==> src/rtl/lane_share_scheduler.sv <==
// lane_share_scheduler
//   Round-robin scheduler sharing one processing unit among N_LANES requester
//   lanes. Each operation goes arbitrate (IDLE) -> ISSUE -> WAIT -> DELIVER.
//   Only one operation is outstanding at a time. A watchdog aborts a WAIT that
//   never sees unit_done.
//
// Ports
//   clk, rst_n    : clock (rising edge), asynchronous active-low reset
//   req_valid     : per-lane request pending, held until that lane's req_ready
//   req_ready     : one-hot acceptance pulse; lane data is consumed this cycle
//   mux_sel       : input mux select (lane routed into the unit)
//   unit_valid    : operand valid towards the shared unit
//   unit_ready    : unit accepts operand when unit_valid & unit_ready
//   unit_done     : one-cycle result pulse from the unit
//   demux_sel     : output demux select (lane receiving the result)
//   resp_valid    : one-hot one-cycle result strobe to the granted lane
//   busy          : high whenever the FSM is not in IDLE
//   err_timeout   : sticky, watchdog abort seen
//   err_spurious  : sticky, unit_done seen outside WAIT
//   dbg_state     : current FSM state encoding (observation only)
//
// Handshake: an operand transfer happens in exactly the cycle where
// unit_valid & unit_ready are both high; req_ready[grant] is raised in that
// same cycle and nowhere else. resp_valid is a strobe with no back-pressure.
module lane_share_scheduler #(
  parameter int N_LANES = 8,
  parameter int TIMEOUT = 256,
  localparam int SEL_W = $clog2(N_LANES),
  localparam int CNT_W = $clog2(TIMEOUT + 1)
) (
  input  logic               clk,
  input  logic               rst_n,
  input  logic [N_LANES-1:0] req_valid,
  output logic [N_LANES-1:0] req_ready,
  output logic [SEL_W-1:0]   mux_sel,
  output logic               unit_valid,
  input  logic               unit_ready,
  input  logic               unit_done,
  output logic [SEL_W-1:0]   demux_sel,
  output logic [N_LANES-1:0] resp_valid,
  output logic               busy,
  output logic               err_timeout,
  output logic               err_spurious,
  output logic [1:0]         dbg_state
);

  typedef enum logic [1:0] {
    ST_IDLE    = 2'd0,
    ST_ISSUE   = 2'd1,
    ST_WAIT    = 2'd2,
    ST_DELIVER = 2'd3
  } state_e;

  state_e           state_q, state_d;
  logic [SEL_W-1:0] grant_q, grant_d;
  logic [SEL_W-1:0] last_q, last_d;
  logic [SEL_W-1:0] mux_sel_q, mux_sel_d;
  logic [SEL_W-1:0] demux_sel_q, demux_sel_d;
  logic [CNT_W-1:0] wd_q, wd_d;
  logic             err_to_q, err_to_d;
  logic             err_sp_q, err_sp_d;

  logic             arb_found;
  logic [SEL_W-1:0] arb_lane;

  // Round-robin search starting just after the last served lane. Offset
  // N_LANES wraps to zero, so the last served lane is checked last.
  always_comb begin
    logic [SEL_W-1:0] cand;
    arb_found = 1'b0;
    arb_lane  = last_q;
    cand      = last_q;
    for (int i = 1; i <= N_LANES; i++) begin
      cand = last_q + SEL_W'(i);
      if (!arb_found && req_valid[cand]) begin
        arb_found = 1'b1;
        arb_lane  = cand;
      end
    end
  end

  always_comb begin
    state_d     = state_q;
    grant_d     = grant_q;
    last_d      = last_q;
    mux_sel_d   = mux_sel_q;
    demux_sel_d = demux_sel_q;
    wd_d        = wd_q;
    err_to_d    = err_to_q;
    err_sp_d    = err_sp_q;
    req_ready   = '0;
    resp_valid  = '0;
    unit_valid  = 1'b0;

    // A result pulse is only meaningful while an operation is outstanding.
    if (unit_done && (state_q != ST_WAIT)) begin
      err_sp_d = 1'b1;
    end

    case (state_q)
      ST_IDLE: begin
        if (arb_found) begin
          grant_d   = arb_lane;
          mux_sel_d = arb_lane;
          state_d   = ST_ISSUE;
        end
      end
      ST_ISSUE: begin
        unit_valid = 1'b1;
        if (unit_ready) begin
          req_ready[grant_q] = 1'b1;
          last_d             = grant_q;
          wd_d               = '0;
          state_d            = ST_WAIT;
        end else if (!req_valid[grant_q]) begin
          // Requester withdrew before acceptance: drop the slot quietly and
          // leave the round-robin pointer where it was.
          state_d = ST_IDLE;
        end
      end
      ST_WAIT: begin
        wd_d = wd_q + CNT_W'(1);
        if (unit_done) begin
          demux_sel_d = grant_q;
          state_d     = ST_DELIVER;
        end else if (wd_q == CNT_W'(TIMEOUT - 1)) begin
          err_to_d = 1'b1;
          state_d  = ST_IDLE;
        end
      end
      ST_DELIVER: begin
        resp_valid[grant_q] = 1'b1;
        state_d             = ST_IDLE;
      end
      default: begin
        state_d = ST_IDLE;
      end
    endcase
  end

  always_ff @(posedge clk or negedge rst_n) begin
    if (!rst_n) begin
      state_q     <= ST_IDLE;
      grant_q     <= '0;
      last_q      <= SEL_W'(N_LANES - 1);
      mux_sel_q   <= '0;
      demux_sel_q <= '0;
      wd_q        <= '0;
      err_to_q    <= 1'b0;
      err_sp_q    <= 1'b0;
    end else begin
      state_q     <= state_d;
      grant_q     <= grant_d;
      last_q      <= last_d;
      mux_sel_q   <= mux_sel_d;
      demux_sel_q <= demux_sel_d;
      wd_q        <= wd_d;
      err_to_q    <= err_to_d;
      err_sp_q    <= err_sp_d;
    end
  end

  assign mux_sel      = mux_sel_q;
  assign demux_sel    = demux_sel_q;
  assign busy         = (state_q != ST_IDLE);
  assign err_timeout  = err_to_q;
  assign err_spurious = err_sp_q;
  assign dbg_state    = state_q;

endmodule

==> config.mk <==
export PLATFORM = ihp-sg13g2
export DESIGN_NAME = lane_share_scheduler
export DESIGN_NICKNAME = d
export VERILOG_FILES = /design/src/rtl/lane_share_scheduler.sv
export SDC_FILE = /design/constraint.sdc
export NUM_CORES = 1
export LEC_CHECK = 0
export BUFFER_PORTS_ARGS = -buffer_cell sg13g2_buf_2
export CAP_MARGIN = 10
export CORE_ASPECT_RATIO = 0.75
export CORE_MARGIN = 20
export CORE_UTILIZATION = 45
export DETAILED_ROUTE_END_ITERATION = 7
export PLACE_DENSITY = 0.7
export SYNTH_ARGS = -nofsm -noshare
export SYNTH_HDL_FRONTEND = slang
export SYNTH_SLANG_ARGS = --single-unit
==> constraint.sdc <==
create_clock -name clk -period 2 [get_ports clk]
set_input_delay 0.4 -clock clk [delete_from_list [all_inputs] [get_ports clk]]
set_output_delay 0.4 -clock clk [all_outputs]
set_load 0.01 [all_outputs]
==> summary.txt <==
Clock tree
  – CTS Buffer Depth: 2
  – H-Tree Depth: 2
  – Cts hold-fix bufs: 0
  – Clock root buffer: buf_4
  – Setup Buffers After CTS: 0
  – CTS tree: done
  – Worst-path clk slew: around 0.05 ns
  – CTS Buf Count: 5
  – Total clock sinks: 22
  – Post-CTS Resized: 0
  – Worst skew pair latency: roughly 0.19 ns

STA
  – Slew margin rel.: 0.900
  – Final Hold Fails: 0
  – Setup Viol. Count Final: 0
  – Minimum clock period: between 1.5 and 2 ns
  – Worst-Margin Slew: 0.251 ns
  – Slew Viols, Final: 0
  – Crit share post-route: 0.937
  – Clk_skew: just over 0.008 ns
  – Setup TNS: 0 ns
  – Max-fanout violation count: 0
  – Hold_ws: between 0.2 and 0.3 ns
  – Fmax: 0.534 GHz
  – RSZ-0062 raised after global routing: false

Logic synthesis
  – Post-synth top area cell: dfrbpq_1
  – Syn. warnings: 1
  – Synthesized area per cell: 15.2 um^2
  – Yosys top cell area share: 0.309
  – Post-synthesis sequential area ratio: 0.309
  – Synth cell count leaders: nor2_1, dfrbpq_1, mux2_1
  – Prevailing post-synth register cell: dfrbpq_1
  – Top-count cell post-synth: nor2_1
  – Syn Inst Count: about 230
  – #FFs+latches synth: 22
  – Synth unique cells: 32
  – Post-Syn Area: 3490 um^2
  – Synth Net Count: 241
  – Main area contributors after synthesis: dfrbpq_1, mux2_1, mux4_1

Floorplanning
  – Chip width: 142 um
  – Num tapcells: 0
  – Die Ht: approximately 120 um
  – Starting Density: 0.479
  – Core Area: 7270 um^2
  – Row cnt: 19
  – Die area: roughly 16000 um^2
  – IO Count: 40

Min path
  – Hold Path Depth: 1
  – Hold path start: err_timeout$_DFFE_PN0P_
  – Worst min path class: reg -> reg
  – WHS Endpoint: err_timeout$_DFFE_PN0P_

Placed design
  – RePlAce Congestion: 0.526
  – Post-DP HPWL: slightly above 6000 um
  – DP Area: 3840 um^2
  – Buffers on Ports: 39

Power and ir drop
  – Total power: between 2 and 3 mW
  – Leakage: approximately 220 nW
  – Pwr dens: between 600 and 700 nW/um^2
  – Peak supply drop: between 5 and 6 mV

Cells and area
  – Layout Nets: about 300
  – Synth-to-layout area growth: 12.6%
  – Share of cells above drive strength 1: 0.174
  – # diodes: 0
  – Finished Cell Area: slightly below 4000 um^2
  – Post-layout util: 0.540

Routing
  – DR pass1 iterations: 4
  – Wire length on Metal2: ~3600 um
  – DR vias: around 1900
  – Starting DRT DRC Count: 84
  – Post-route ant nets: 0
  – Final WL: 7580 um
  – Routed wl Metal3: between 3000 and 4000 um
  – Wire per inst: 26.9 um
  – Residual DRC: 0
  – Via density per instance: between 6 and 7
  – WL Metal4: roughly 160 um

Setup path
  – Crit Path Max Fanout: 7
  – Crit start category: register
  – Worst reg2reg path depth: 8
  – Worst setup EP type: register
  – CP required: 2.07 ns
  – Flop2flop setup slack: 0.13 ns
  – WS Path Type: reg -> reg
  – Reg2reg end: mux_sel[1]$_DFFE_PN0P_
  – RR Startpoint: last_q[1]$_DFFE_PN1P_
  – WP data arrival: slightly below 2 ns

Status
  – Run status: finished clean

Global routing
  – Global Route Usage Sum: 0.0633
  – Global-route wire length before repair: between 10000 and 15000 um
  – Initial antenna violation count: 0
  – Vias in the first global route: roughly 1900
  – Largest net degree at the start of global routing: 9
  – Remaining Overflow, GRT: 0

Job
  – Max Cap Viol: 0
[logic make-up after synthesis]
logic type | Yosys count | synth area share
flops | 22 | 0.309
simple gates | 106 | 0.281
compound gates | 37 | 0.113
mux | 29 | 0.197
buf+inv | 26 | 0.0619
xor+xnor | 9 | 0.0375
[per-stage QoR]
stage | cells | worst slack, ns
floorplan | 229 | 0.364
global placement | 275 | 0.200
detailed placement | 275 | 0.128
CTS | 282 | 0.143
global route | 282 | 0.0104
finish | 282 | 0.127
[critical path, stage by stage, from the launching register on]
cell,delay (ns)
dfrbpq_1,0.27
buf_2,0.18
mux2_1,0.23
mux4_1,0.23
nor4_2,0.22
nand4_1,0.22
nor3_2,0.19
nor2_2,0.08
mux2_1,0.13
[how the worst max path moves through the flow]
stage,from,end,cells after the start
final,last_q[1]$_DFFE_PN1P_,mux_sel[1]$_DFFE_PN0P_,8
after CTS,last_q[1]$_DFFE_PN1P_,mux_sel[1]$_DFFE_PN0P_,8
after global routing,last_q[1]$_DFFE_PN1P_,mux_sel[1]$_DFFE_PN0P_,8
after floorplan,req_valid[7],mux_sel[0]$_DFFE_PN0P_,7
after detailed placement,req_valid[7],mux_sel[1]$_DFFE_PN0P_,8
after global placement,req_valid[6],mux_sel[0]$_DFFE_PN0P_,8
[cell usage in the layout (no fill, tap or decap)]
cell and instances:
inv_1 15, nand2b_1 5, nor3_2 1, a21o_1 6, buf_1 19, nor2b_1 9
nor4_2 1, nand3_1 8, buf_2 40, mux2_1 20, nand2_1 14, nor2_1 23
nand3b_1 4, nor4_1 3, o21ai_1 13, a22oi_1 3, buf_4 5, xor2_1 5
mux4_1 8, xnor2_1 4, mux2_2 1, nor2_2 1, or4_1 2, nand4_1 3
and2_1 14, nor3_1 10, or2_1 3, a221oi_1 6, dfrbpq_1 22, and4_1 5
a21oi_1 9
[final cells by class]
class / instances / area, um^2
flip-flops and latches: 22 / 1080
inverters: 13 / 70.8
clock inverters: 2 / 10.9
fillers: 435 / 3350
repair buffers: 59 / 501
clock buffers: 5 / 72.6
multi-input cells: 181 / 2190
[layer usage]
layer	vias up	share of wire	GRT usage
Metal1	947	-	-
Metal3	40	0.51	0.113
Metal5	-	0.0011	0
Metal2	861	0.47	0.143
Metal4	2	0.020	0
[registers in the layout (all words and copies together), names as in the netlist]
signal,count
wd_q,9
demux_sel,3
last_q,3
mux_sel,3
dbg_state,2
err_spurious,1
err_timeout,1
[where the power goes]
part,switching (mW),total [mW],internal (mW)
clock network,0.101,0.196,0.0952
logic,0.775,1.49,0.719
registers,0.125,0.911,0.786
No activity file was read; power rests on OpenSTA's default activity.
